--- config.mk ---
export PLATFORM = asap7
export DESIGN_NAME = pulse_rate_meter
export DESIGN_NICKNAME = d
export VERILOG_FILES = /design/src/rtl/pulse_rate_meter.sv
export SDC_FILE = /design/constraint.sdc
export NUM_CORES = 1
export LEC_CHECK = 0
export ABC_AREA = 1
export BUFFER_PORTS_ARGS = -buffer_cell BUFx2_ASAP7_75t_R
export CAP_MARGIN = 0
export CELL_PAD_IN_SITES_DETAIL_PLACEMENT = 1
export CELL_PAD_IN_SITES_GLOBAL_PLACEMENT = 1
export CORE_ASPECT_RATIO = 1.75
export CORE_UTILIZATION = 48
export CORNER = TC
export CTS_BUF_LIST = BUFx2_ASAP7_75t_R
export DETAILED_ROUTE_END_ITERATION = 12
export GPL_ROUTABILITY_DRIVEN = 0
export HOLD_SLACK_MARGIN = 6.0
export PLACE_DENSITY = 0.95
export RECOVER_POWER = 100
export SLEW_MARGIN = 20
export SYNTH_ARGS = -nofsm -noshare
export SYNTH_HDL_FRONTEND = slang
export SYNTH_SLANG_ARGS = --single-unit
--- constraint.sdc ---
# times in ps, capacitances in fF
create_clock -name clk -period 260 [get_ports clk]
set_input_delay 0 -clock clk [delete_from_list [all_inputs] [get_ports clk]]
set_output_delay 0 -clock clk [all_outputs]
set_load 2 [all_outputs]
--- src/rtl/pulse_rate_meter.sv ---
// pulse_rate_meter: counts count_pulse events over fixed windows of
// WINDOW_CYCLES clocks and hands each window total off with valid/ready.
//
// Parameters:
//   WINDOW_CYCLES  window length in clk cycles (>= 2)
//   COUNT_WIDTH    width of the pulse accumulator and the result word
//
// Ports:
//   clk            system clock, rising edge
//   rst            synchronous active-high reset
//   enable         measurement enable; low aborts the window and idles
//   count_pulse    event pulse from the upstream counter
//   out_ready      consumer accepts the result this cycle
//   clear_overrun  clears the sticky overrun flag
//   out_valid      result word valid
//   out_count      pulses counted in the last completed window
//   out_sat        accumulator saturated during that window
//   overrun        sticky: an unconsumed result was overwritten
//
// Optional build macro: PULSE_EDGE_DETECT_EN
//   Defined:   count_pulse is a level; only its rising edges are counted.
//   Undefined: every measuring cycle with count_pulse=1 is counted.

module pulse_rate_meter #(
    parameter int WINDOW_CYCLES = 16,
    parameter int COUNT_WIDTH   = 8
) (
    input  logic                   clk,
    input  logic                   rst,
    input  logic                   enable,
    input  logic                   count_pulse,
    input  logic                   out_ready,
    input  logic                   clear_overrun,
    output logic                   out_valid,
    output logic [COUNT_WIDTH-1:0] out_count,
    output logic                   out_sat,
    output logic                   overrun
);

    localparam int WIN_W =
        (WINDOW_CYCLES > 2) ? $clog2(WINDOW_CYCLES) : 1;

    localparam logic [WIN_W-1:0] WIN_LAST =
        WIN_W'(WINDOW_CYCLES - 1);

    localparam logic [COUNT_WIDTH-1:0] ACC_MAX = '1;

    typedef enum logic {
        IDLE,
        MEASURE
    } state_t;

    state_t                 state;
    logic [WIN_W-1:0]       win_cnt;
    logic [COUNT_WIDTH-1:0] acc;
    logic                   sat_flag;

    logic                   qual;
    logic [WIN_W-1:0]       win_base;
    logic [COUNT_WIDTH-1:0] acc_base;
    logic                   sat_base;
    logic [COUNT_WIDTH-1:0] acc_next;
    logic                   sat_next;
    logic                   last_cycle;
    logic                   load;
    logic                   xfer;
    logic                   ovr_set;

`ifdef PULSE_EDGE_DETECT_EN
    // Previous sample of the level; tracked in every state so that a
    // level already high on entry to MEASURE is not seen as an edge.
    logic pulse_prev;

    always_ff @(posedge clk) begin
        if (rst) begin
            pulse_prev <= 1'b0;
        end else begin
            pulse_prev <= count_pulse;
        end
    end

    assign qual = count_pulse & ~pulse_prev;
`else
    assign qual = count_pulse;
`endif

    // The cycle that leaves IDLE is already window cycle 0, so it is
    // evaluated from a clean window rather than from stored state.
    always_comb begin
        win_base = win_cnt;
        acc_base = acc;
        sat_base = sat_flag;
        if (state == IDLE) begin
            win_base = '0;
            acc_base = '0;
            sat_base = 1'b0;
        end
    end

    // Saturating accumulate: hold at the maximum and remember that a
    // pulse arrived with nowhere to go.
    always_comb begin
        acc_next = acc_base;
        sat_next = sat_base;
        if (qual) begin
            if (acc_base == ACC_MAX) begin
                sat_next = 1'b1;
            end else begin
                acc_next = acc_base + 1'b1;
            end
        end
    end

    assign last_cycle = (win_base == WIN_LAST);
    assign load       = enable & last_cycle;
    assign xfer       = out_valid & out_ready;
    assign ovr_set    = load & out_valid & ~out_ready;

    always_ff @(posedge clk) begin
        if (rst) begin
            state     <= IDLE;
            win_cnt   <= '0;
            acc       <= '0;
            sat_flag  <= 1'b0;
            out_valid <= 1'b0;
            out_count <= '0;
            out_sat   <= 1'b0;
            overrun   <= 1'b0;
        end else begin
            if (enable) begin
                state <= MEASURE;
                if (last_cycle) begin
                    win_cnt   <= '0;
                    acc       <= '0;
                    sat_flag  <= 1'b0;
                    out_count <= acc_next;
                    out_sat   <= sat_next;
                end else begin
                    win_cnt   <= win_base + 1'b1;
                    acc       <= acc_next;
                    sat_flag  <= sat_next;
                end
            end else begin
                // Abort: drop the partial window, keep the outputs.
                state    <= IDLE;
                win_cnt  <= '0;
                acc      <= '0;
                sat_flag <= 1'b0;
            end

            // A load during a transfer replaces the consumed word and
            // keeps valid high.
            if (load) begin
                out_valid <= 1'b1;
            end else if (xfer) begin
                out_valid <= 1'b0;
            end

            // A new overrun wins over a simultaneous clear.
            if (ovr_set) begin
                overrun <= 1'b1;
            end else if (clear_overrun) begin
                overrun <= 1'b0;
            end
        end
    end

endmodule

; ---- After elaboration in Yosys (flattened, before gate mapping)
; Index checks and enable logic that the tools add are counted.
; W data, S select, Z words.
[totals]
reg_bits = 25
inputBits = 6
output_inout_bits = 11
wordCells = 34
[classes]
add_sub_neg = 2
eq_ne = 2
muxes = 12
n_bitwise = 6
n_reduce_logical = 4
[op_table]
columns = op, n
row1 = $mux W8, 3
row2 = $add A8 B1 Y8 const B, 1
row3 = $eq A8 B8 Y1 const B, 1
row4 = $mux W1, 8
row5 = $add A4 B1 Y4 const B, 1
row6 = $and A1 B1 Y1, 4
row7 = $eq A4 B4 Y1 const B, 1
row8 = $mux W4, 1
row9 = $reduce_bool A2 Y1, 2
row10 = $reduce_or A3 Y1, 1
row11 = $not A1 Y1, 2
row12 = $reduce_and A2 Y1, 1

; ---- Logic depth before layout (Yosys ltp)
; Gate-level depths: netlist of run 1.
[logic_depth]
ltp_word = 6
ltp_mapped = 9
depth_no_buf = 7

; ---- Worst setup path after synthesis of run 1
; No wires, ideal clock.
[synth_path]
kind = reg-to-reg
from = reg state
to = reg out_count[4]
setup_time_ps = 21.0
arrival_time_ps = 202.9
required_ps = 239.0
setup_slack_ps = 36.1
stages_incl_launch_ff = 9
path_buffers = 2
synth_period_minus_slack_ps = 223.9
cell_sequence = DFFHQNx1 > BUFx6f > BUFx12f > NOR2x2 > NAND2x2 > NOR3x1 > OAI21x1 > NAND2x1 > AOI21x1
[synth_via]
elab_chain_cells = 4
elab_cells_between_ends = 8
cone_classes = add/sub: 1 / eq/ne: 2 / mux: 4 / reduce/logical: 1
[synth_lines]
columns = element, line
row1 = "start, declared", 53  ; state_t state;
row2 = "start signal, assigned", 121  ; state <= IDLE;
row3 = "start signal, assigned", 131  ; state <= MEASURE;
row4 = "start signal, assigned", 145  ; state <= IDLE;
row5 = $mux W8, 93  ; if (state == IDLE) begin
row6 = $add A8 B1 Y8 or $eq A8 B8 Y1 (tied branches), "109, 106"
row7 = $mux W8, 106  ; if (acc_base == ACC_MAX) begin
row8 = $mux W8, 105  ; if (qual) begin
row9 = "end signal, assigned", 136  ; out_count <= acc_next;
row10 = "end, declared", 35  ; output logic [COUNT_WIDTH-1:0] out_count,
; Parallel ways exist; a longest one is shown, timed or not.
; A chain may end at the register's enable or synchronous reset.

; ---- Worst setup path in the final report of run 1
[layout_path]
from = reg state
to = reg out_sat
[layout_via]
elab_chain_cells = 4
elab_cells_between_ends = 8
cone_classes = eq/ne: 2 / mux: 5 / reduce/logical: 1
[layout_lines]
columns = element, line
row1 = $mux W8, 93
row2 = $eq A8 B8 Y1, 106
row3 = $mux W1, 106
row4 = $mux W1, 105
row5 = "end signal, assigned", 137  ; out_sat <= sat_next;
row6 = "end, declared", 36  ; output logic out_sat,
; Parallel ways exist; a longest one is shown, timed or not.

==> qor.yml, run 1 <==
outcome: "finished, final reports clean"
ff2ff_setup_slack_ps: 7
clkSlewWorstSetupHoldPaths_ps: 44
p_per_area_nw_per_um2: 7200
starting_utilization_of_the_core_area_pct: 50.1
cts.path.max_buffers: 2
rsz0062_at_grt: "no"
proportion_of_layout_cells_with_a_drive_suffix_above_1_pct: 36.2
critical_path_arrival_ps: 297
filler_cell_count: 325
synth-seq-cells: 25
die-height_um: 10.7
grt_pass1_vias: 1410
setup-violations-final: 0
detail_route.first_pass.iterations: 4
layout_worst_path_cycle_share_pct: 97.3
hold_violations: 0
ys_async_sr_fraction_pct: 0
io_buffers: 16
synth.area.top_cells: "DFFHQNx1_ASAP7_75t_R, NOR2x1_ASAP7_75t_R, OAI21x1_ASAP7_75t_R, AOI21x1_ASAP7_75t_R, INVx1_ASAP7_75t_R"
cts_tree: "built"
yosysUniqueCellTypes: 26
worst_setup_path_start_kind: "register"
post_synth_inst_count: 158
worst-r2r-cell-count: 8
worstSetupEndpoint: "out_sat$_SDFFE_PP0P_"
library_cell_with_the_highest_instance_count_after_synthesis: "INVx1_ASAP7_75t_R"
synth-warning-count: 1
vias: 1405
fmax_mhz: 3950
grt_first_pass_wirelength_um: 746
worst_setup_path_startpoint: "state$_SDFF_PP0_"
dieArea_sq_um: 74.2
numCtsBuffers: 3
detail_route.drc_violations: 0
grt_max_degree: 21
clk_root_buffer_cell: "BUFx2_ASAP7_75t_R"
p_total_uw: 180
wirelength_um: 492
drt-wirelength-per-cell_um: 1.91
p_leak_uw: 0.0217
cp_max_fanout: 10
timing.clock.skew_ps: 5.11
utilization_pct: 61.0
die_width_um: 6.95
drt_first_iter_violations: 20
detailed_place_hpwl_um: 340
synth_top_flop_cell: "DFFHQNx1_ASAP7_75t_R"
mappedNetlistArea_sq_um: 20.6
yosys-top-cells-count: "INVx1_ASAP7_75t_R, DFFHQNx1_ASAP7_75t_R, NOR2x1_ASAP7_75t_R"
max_slew.worst_pin.slew_ps: 67.6
design.portCount: 17
seq_area_frac_synth_pct: 35.4
row_count: 31
timing.critical_path.required_ps: 304
drt-vias-per-instance: 5.45
clk-insertion-delay-late_ps: 51
hold_class: "primary input to register"
syn_area_per_cell_sq_um: 0.130
r2r-end: "out_sat$_SDFFE_PP0P_"
synth_largest_type_area_fraction_pct: 35.4
grt_use_total_pct: 8.16
worst_hold_slack_ps: 16.1
end_kind: "register"
drv.max_cap_violation_count: 0
cts.sinks: 25
syn_to_final_growth_pct: 21.7
tns_ps: 0
core_region_area_sq_um: 41.1
globalRouteOverflowTotal: 0
critPathKind: "register to register"
crit-reg2reg-launch: "state$_SDFF_PP0_"
htreeDepth: 1
fin_crit_ps: 253
num_antenna_cells: 0
detail-route-antenna-nets: 0
final_net_count: 203
largest_area_contributor_in_the_synthesized_netlist: "DFFHQNx1_ASAP7_75t_R"
synthesis.nets: 164
power.ir.vdd_worst_mv: 2.86
finalMaxSlewViolations: 0
relative_slew_slack_pct: 78.9
-- worst min-delay path by stage --
| stage | start | end | slack, ps | depth (start not counted) |
|---|---|---|---|---|
| 3_3_place_gp | rst | overrun$_SDFFE_PP0P_ | 18 | 2 |
| 4_1_cts | count_pulse | sat_flag$_SDFF_PP0_ | 18 | 5 |
| 3_5_place_dp | rst | overrun$_SDFFE_PP0P_ | 19 | 2 |
| 6_report | clear_overrun | overrun$_SDFFE_PP0P_ | 16 | 6 |
| 2_1_floorplan | rst | overrun$_SDFFE_PP0P_ | -5 | 1 |
| 5_1_grt | clear_overrun | overrun$_SDFFE_PP0P_ | 19 | 6 |
-- cells in the final DEF (no fill, tap or decap), drive strengths merged --
cell / n
AND3: 4
AND2: 7
AOI22: 1
OA21: 2
AND4: 1
XOR2: 4
BUF: 44
NAND3: 3
AO21: 1
NOR2: 28
INV: 28
NOR3: 4
AOI21: 11
OR2: 1
NAND2: 15
DFFHQN: 25
OAI21: 17
-- logic make-up after synthesis --
| kind of cell | count (synthesis) | share of synthesized area (%) |
|---|---|---|
| buf+inv | 34 | 10.4 |
| simple gates | 63 | 33.1 |
| xor+xnor | 4 | 3.18 |
| flops | 25 | 35.4 |
| compound gates | 32 | 18.0 |
-- registers in the layout, summed over array words and instances (netlist names) --
name and cells:
acc 8, out_count 8, win_cnt 4, out_sat 1, out_valid 1, overrun 1, sat_flag 1, state 1
-- worst max-delay path, cell delays in order, from the launching register on --
cell,delay (ps)
DFFHQNx1_ASAP7_75t_R,67
BUFx2_ASAP7_75t_R,27
NOR2x2_ASAP7_75t_R,12
AND3x4_ASAP7_75t_R,29
NAND2x2_ASAP7_75t_R,16
NOR2x2_ASAP7_75t_R,15
BUFx4_ASAP7_75t_R,41
AOI21x1_ASAP7_75t_R,15
BUFx2_ASAP7_75t_R,21
-- metrics by stage --
| stage | setup slack (ps) | cell area, sq um | cells |
|---|---|---|---|
| after floorplan | 36.1 | 20.6 | 158 |
| final | 7.05 | 25.1 | 258 |
| after global placement | 17.5 | 23.2 | 234 |
| after detailed placement | 10.2 | 23.2 | 234 |
| after global routing | 1.61 | 25.1 | 258 |
| after CTS | 9.52 | 24.5 | 253 |
-- report_power, final --
part           switching, uW  internal (uW)
sequential             0.848            113
clock                   35.0           15.8
combinational           9.13           6.50
-- layout make-up --
type	count	area [sq um]	share of cell area, %
Multi-Input combinational cell	99	11.2	44.8
Sequential cell	25	7.29	29.1
Timing Repair Buffer	40	3.21	12.8
Tap cell	62	1.81	7.21
Inverter	28	1.25	5.00
Clock buffer	4	0.292	1.16
-- per-layer routing --
layer	up-vias	track usage [%]	wire (um)
M1	558	-	-
M2	778	15.2	170
M3	51	20.1	286
M4	18	1.11	18
M5	0	2.31	16
M6	0	0	0
M7	-	0	0
-- timing repair --
action,in CTS,in global routing
endpoints found under the hold margin,16,0
setup buffers,0,4
setup endpoints to repair,0,9
gates resized for setup,0,2
hold buffers,15,0
Power figures use the tool's default switching activity.
==> run 2: changes to the inputs <==
==> constraint.sdc (replaced) <==
# times in ps, capacitances in fF
create_clock -name clk -period 260 [get_ports clk]
set_input_delay 26 -clock clk [delete_from_list [all_inputs] [get_ports clk]]
set_output_delay 26 -clock clk [all_outputs]
set_load 2 [all_outputs]
==> run 2 against run 1 <==
Compared with the run above:
- die area unchanged
- flip-flop and latch count is the same
- combinational power decreased by 6%
- global-route usage shrank 0.79 points
- worst setup slack improved by 5.7 ps
- first-iteration DRC count rose by 5.0%
- fmax grew 2.3%
- sequential share of layout area grew 0.75 points
- critical path depth is 1 lower
- critical path type unchanged
- largest power group unchanged
==> qor.yml, run 2 (synthesized netlist as in run 1, its figures left out) <==
layout.cells.most_common_list: "BUFx2_ASAP7_75t_R, INVx1_ASAP7_75t_R, DFFHQNx1_ASAP7_75t_R"
clk-insertion-delay-late_ps: 49
detailed_place_hpwl_um: 340
worst_stage_delay_on_the_critical_path_ps: 65
routedLengthm2_um: 144
grt_max_degree: 21
cts_tree: "built"
hold_violations: 0
rsz0062_at_grt: "no"
die_width_um: 6.95
grt_pass1_vias: 1412
top_regs: "acc (8), out_count (8), win_cnt (4)"
dieArea_sq_um: 74.2
proportion_of_layout_cells_with_a_drive_suffix_above_1_pct: 33.0
globalRouteOverflowTotal: 0
critPathKind: "register to register"
num_antenna_cells: 0
timing.clock.skew_ps: 4.52
design.portCount: 17
row_count: 31
vias: 1338
max_slew.worst_pin.slew_ps: 64.5
critical-path-top-cell-by-count: "NAND2x1_ASAP7_75t_R"
outcome: "finished, final reports clean"
critPathSlowestCell: "DFFHQNx1_ASAP7_75t_R"
numCtsBuffers: 3
grt_first_pass_wirelength_um: 683
cts.path.max_buffers: 2
wirelength_um: 439
finalMaxSlewViolations: 0
end_kind: "register"
final_net_count: 195
core_region_area_sq_um: 41.1
p_leak_uw: 0.0209
drt_first_iter_violations: 21
final_critical_path_setup_slack_ps: 12.7
clk_root_buffer_cell: "BUFx2_ASAP7_75t_R"
drt-vias-per-instance: 5.35
detail_route.first_pass.iterations: 4
hold_class: "primary input to register"
io_buffers: 16
hold-path-cell-count: 4
fin_crit_ps: 247
m4_wirelength_um: 14
relative_slew_slack_pct: 79.8
fmax_mhz: 4040
power.ir.vdd_worst_mv: 2.33
layout_commonest_cell: "BUFx2_ASAP7_75t_R"
htreeDepth: 1
layout_worst_path_cycle_share_pct: 95.1
setup-violations-final: 0
detail-route-antenna-nets: 0
detail_route.drc_violations: 0
starting_utilization_of_the_core_area_pct: 50.1
p_per_area_nw_per_um2: 7270
critical_path_arrival_ps: 283
tns_ps: 0
cts.sinks: 25
die-height_um: 10.7
dp_worst_slack_ps: 10.2
cp_max_fanout: 11
timing.critical_path.cells: "BUFx6f > NOR2x2 > AND3x1 > NAND2x1 > OAI21x1 > NAND2x1 > AOI21x1"
syn_to_final_growth_pct: 18.7
worst_setup_path_start_kind: "register"
drv.max_cap_violation_count: 0
clkSlewWorstSetupHoldPaths_ps: 42
drt-wirelength-per-cell_um: 1.76
worst-r2r-cell-count: 7
m3RoutedLength_um: 270
grt_use_total_pct: 7.37
timing.critical_path.required_ps: 296
[run 2: cell types whose count changed in the layout (fill, tap and decap cells not counted)]
cell                delta
BUFx10_ASAP7_75t_R     -1
BUFx2_ASAP7_75t_R     -10
NOR2x1_ASAP7_75t_R     +1
BUFx4_ASAP7_75t_R      -1
BUFx3_ASAP7_75t_R      +2
BUFx6f_ASAP7_75t_R     +2
NOR2x2_ASAP7_75t_R     -1
[run 2: worst paths after layout]
| kind | end | slack (ps) | start |
|---|---|---|---|
| min | overrun$_SDFFE_PP0P_ | 11 | clear_overrun |
| max | out_count[4]$_SDFFE_PP0P_ | 13 | state$_SDFF_PP0_ |
| max reg2reg | out_count[4]$_SDFFE_PP0P_ | 13 | state$_SDFF_PP0_ |
| min reg2reg | out_count[5]$_SDFFE_PP0P_ | 69 | out_count[5]$_SDFFE_PP0P_ |
[run 2: layout make-up]
cell class,instances,area (sq um)
clock buffers,4,0.292
fillers,306,16.7
inverters,28,1.25
multi-input cells,99,11.2
flip-flops and latches,25,7.29
well taps,62,1.81
repair buffers,32,2.64
[run 2: critical path: cells and delay by family (launching register included)]
family | cells | cell delay, ps
AND/OR/NAND/NOR | 4 | 103
flip-flops | 1 | 65
AO/OA/AOI/OAI | 2 | 32
buffers and inverters | 1 | 30
[run 2: metal layers]
metal	global-route usage [%]	vias up	share of wire, %
M7	0	-	0
M4	1.27	16	3.2
M2	12.4	726	33
M3	19.6	54	62
M5	1.41	0	2.1
M6	0	0	0
M1	-	542	-
[run 2: what timing repair did]
item,in CTS,in global routing
gates resized for setup,0,0
setup buffers,0,6
hold buffers,6,0
hold endpoints to repair,4,0
setup endpoints to repair,0,5
[run 2: report_power, final]
| group | total [uW] | internal [uW] | switching, uW |
|---|---|---|---|
| clock | 49.2 | 15.8 | 33.4 |
| sequential | 114 | 113 | 0.874 |
| combinational | 14.6 | 6.04 | 8.50 |
[run 2: per-stage QoR]
| step | total power (uW) | utilization (%) | cell area [sq um] | cells | hold WS (ps) |
|---|---|---|---|---|---|
| finish | 178 | 59.4 | 24.5 | 250 | 11.4 |
| global route | 180 | 59.4 | 24.5 | 250 | 11.7 |
| CTS | 175 | 58.1 | 23.9 | 244 | 11.1 |
| detailed placement | 130 | 56.3 | 23.2 | 234 | 45.0 |
| global placement | 130 | 56.3 | 23.2 | 234 | 43.7 |
| floorplan | 129 | - | 20.6 | 158 | 20.7 |
==> run 3: changes to the inputs <==
SETUP_SLACK_MARGIN = 50.0   (was unset)
==> run 3 against run 2 <==
Compared with the run above:
- hold slack got worse by 1.1 ps
- cell area increased by 7.2%
- clock-buffer cell count decreased by 1
- first-iteration DRC count shrank 52%
- clock skew is 2.0 ps higher
- flip-flop and latch count unchanged
- critical path depth up 1
- largest power group unchanged
- highest routed layer unchanged
==> qor.yml, run 3 (synthesized netlist as in run 1, its figures left out) <==
outcome: "finished, final reports clean"
clk_root_buffer_cell: "BUFx2_ASAP7_75t_R"
worst-r2r-cell-count: 8
critPathKind: "register to register"
hold_violations: 0
drt-wirelength-per-cell_um: 1.86
p_sw_share_pct: 25.3
detail-route-antenna-nets: 0
starting_utilization_of_the_core_area_pct: 50.1
power.ir.vdd_worst_mv: 2.93
layout_commonest_cell: "BUFx2_ASAP7_75t_R"
syn_to_final_growth_pct: 27.2
design.portCount: 17
layout.cells.most_common_list: "BUFx2_ASAP7_75t_R, INVx1_ASAP7_75t_R, DFFHQNx1_ASAP7_75t_R"
critical_path_arrival_ps: 285
clk-insertion-delay-late_ps: 51
vias: 1398
grt_first_pass_wirelength_um: 747
clk_network_pwr_share_pct: 26.6
final_net_count: 203
worst_setup_path_startpoint: "state$_SDFF_PP0_"
cts.path.max_buffers: 2
core_region_area_sq_um: 41.1
final-seq-area_sq_um: 7.29
timing.critical_path.cells: "BUFx2 > NOR2x2 > AND3x4 > NAND2x2 > NOR2x2 > BUFx6f > OAI21x1 > AOI21x1"
io_buffers: 16
setup-violations-final: 0
filler_cell_count: 322
worst_setup_path_start_kind: "register"
rsz0062_at_grt: "yes"
wirelength_um: 479
grt_use_total_pct: 8.03
timing.critical_path.required_ps: 297
power.share.combinational_pct: 9.6
p_leak_uw: 0.0236
p_int_uw: 134
grtUsagem4_pct: 1.33
grt.m2_usage_pct: 13.8
num_antenna_cells: 0
ff2ff_setup_slack_ps: 12
cts_tree: "built"
fin_crit_ps: 248
finalMaxSlewViolations: 0
max_slew.worst_pin.slew_ps: 71.9
grt_pass1_vias: 1474
netSwitchingPower_uw: 45.3
drv.max_cap_violation_count: 0
die-height_um: 10.7
worst_stage_delay_on_the_critical_path_ps: 71
p_per_area_nw_per_um2: 6830
clkSlewWorstSetupHoldPaths_ps: 45
drt-vias-per-instance: 5.42
die_width_um: 6.95
seqPwrFrac_pct: 63.9
dieArea_sq_um: 74.2
cp_max_fanout: 8
htreeDepth: 1
grt_max_degree: 15
globalRouteOverflowTotal: 0
fmax_mhz: 4040
row_count: 31
hold_class: "primary input to register"
crit-reg2reg-launch: "state$_SDFF_PP0_"
drt_first_iter_violations: 10
numCtsBuffers: 3
p_total_uw: 179
grt_util_m3_pct: 20.5
worstSetupEndpoint: "out_count[7]$_SDFFE_PP0P_"
critPathSlowestCell: "DFFHQNx1_ASAP7_75t_R"
r2r-end: "out_count[7]$_SDFFE_PP0P_"
relative_slew_slack_pct: 77.5
detailed_place_hpwl_um: 315
cts.sinks: 25
top_regs: "acc (8), out_count (8), win_cnt (4)"
detail_route.drc_violations: 0
top_usage_layer: "M3"
critical-path-top-cell-by-count: "NOR2x2_ASAP7_75t_R"
layout_worst_path_cycle_share_pct: 95.3
tns_ps: 0
end_kind: "register"
proportion_of_layout_cells_with_a_drive_suffix_above_1_pct: 41.8
timing.clock.skew_ps: 6.52
multiInputGateArea_sq_um: 12.0
detail_route.first_pass.iterations: 2
## run 3: through the flow
step                area, sq um  hold WS, ps  utilization, %  worst slack [ps]  instances
floorplan                  20.8         20.7               -              39.8        158
global route               26.2         9.62            63.7              2.41        258
global placement           23.5         44.0            57.1              19.5        236
detailed placement         23.5         45.7            57.1              14.2        236
finish                     26.2         10.3            63.7              12.2        258
CTS                        26.1         9.26            63.3              20.5        257
## run 3: final cells by class
type                       count  area share (%)
clock buffer                   3           0.835
clock inverter                 1           0.223
inverter                      28            4.95
multi-input combinational     99            45.9
sequential                    25            27.8
tap                           62            6.90
timing repair buffer          40            13.4
## run 3: power groups by stage
stage	logic [uW]	clock network (uW)	registers (uW)
floorplan	9.59	0	119
global placement	10.6	0	119
detailed placement	11.0	0	119
CTS	16.4	47.0	114
global route	17.5	49.4	114
finish	17.1	47.5	114
## run 3: timing repair
action,CTS,global route
gates cloned,2,0
endpoints found under the setup margin,22,23
setup buffers,10,1
hold buffers,5,0
gates resized for setup,14,2
pin swaps,14,7
endpoints found under the hold margin,3,0
## run 3: worst max-delay path, delay by kind of cell (launching register included)
family,cells,cell delay (ps)
AO/OA/AOI/OAI,2,30
buffers and inverters,2,58
AND/OR/NAND/NOR,4,74
flip-flops,1,71
## run 3: per-layer routing
metal	part of all wire [%]	routed length (um)	up-vias
M1	-	-	557
M2	31	147	765
M3	61	292	60
M4	4.2	20	16
M5	4.0	19	0
M6	0	0	0
M7	0	0	-
## run 3: how the worst min path moves through the flow
stage,startpoint,end,slack (ps),cells past startpoint
floorplan,rst,overrun$_SDFFE_PP0P_,21,1
global placement,rst,overrun$_SDFFE_PP0P_,44,2
detailed placement,rst,overrun$_SDFFE_PP0P_,46,2
CTS,count_pulse,out_sat$_SDFFE_PP0P_,9,3
global route,count_pulse,out_sat$_SDFFE_PP0P_,10,3
finish,clear_overrun,overrun$_SDFFE_PP0P_,10,4
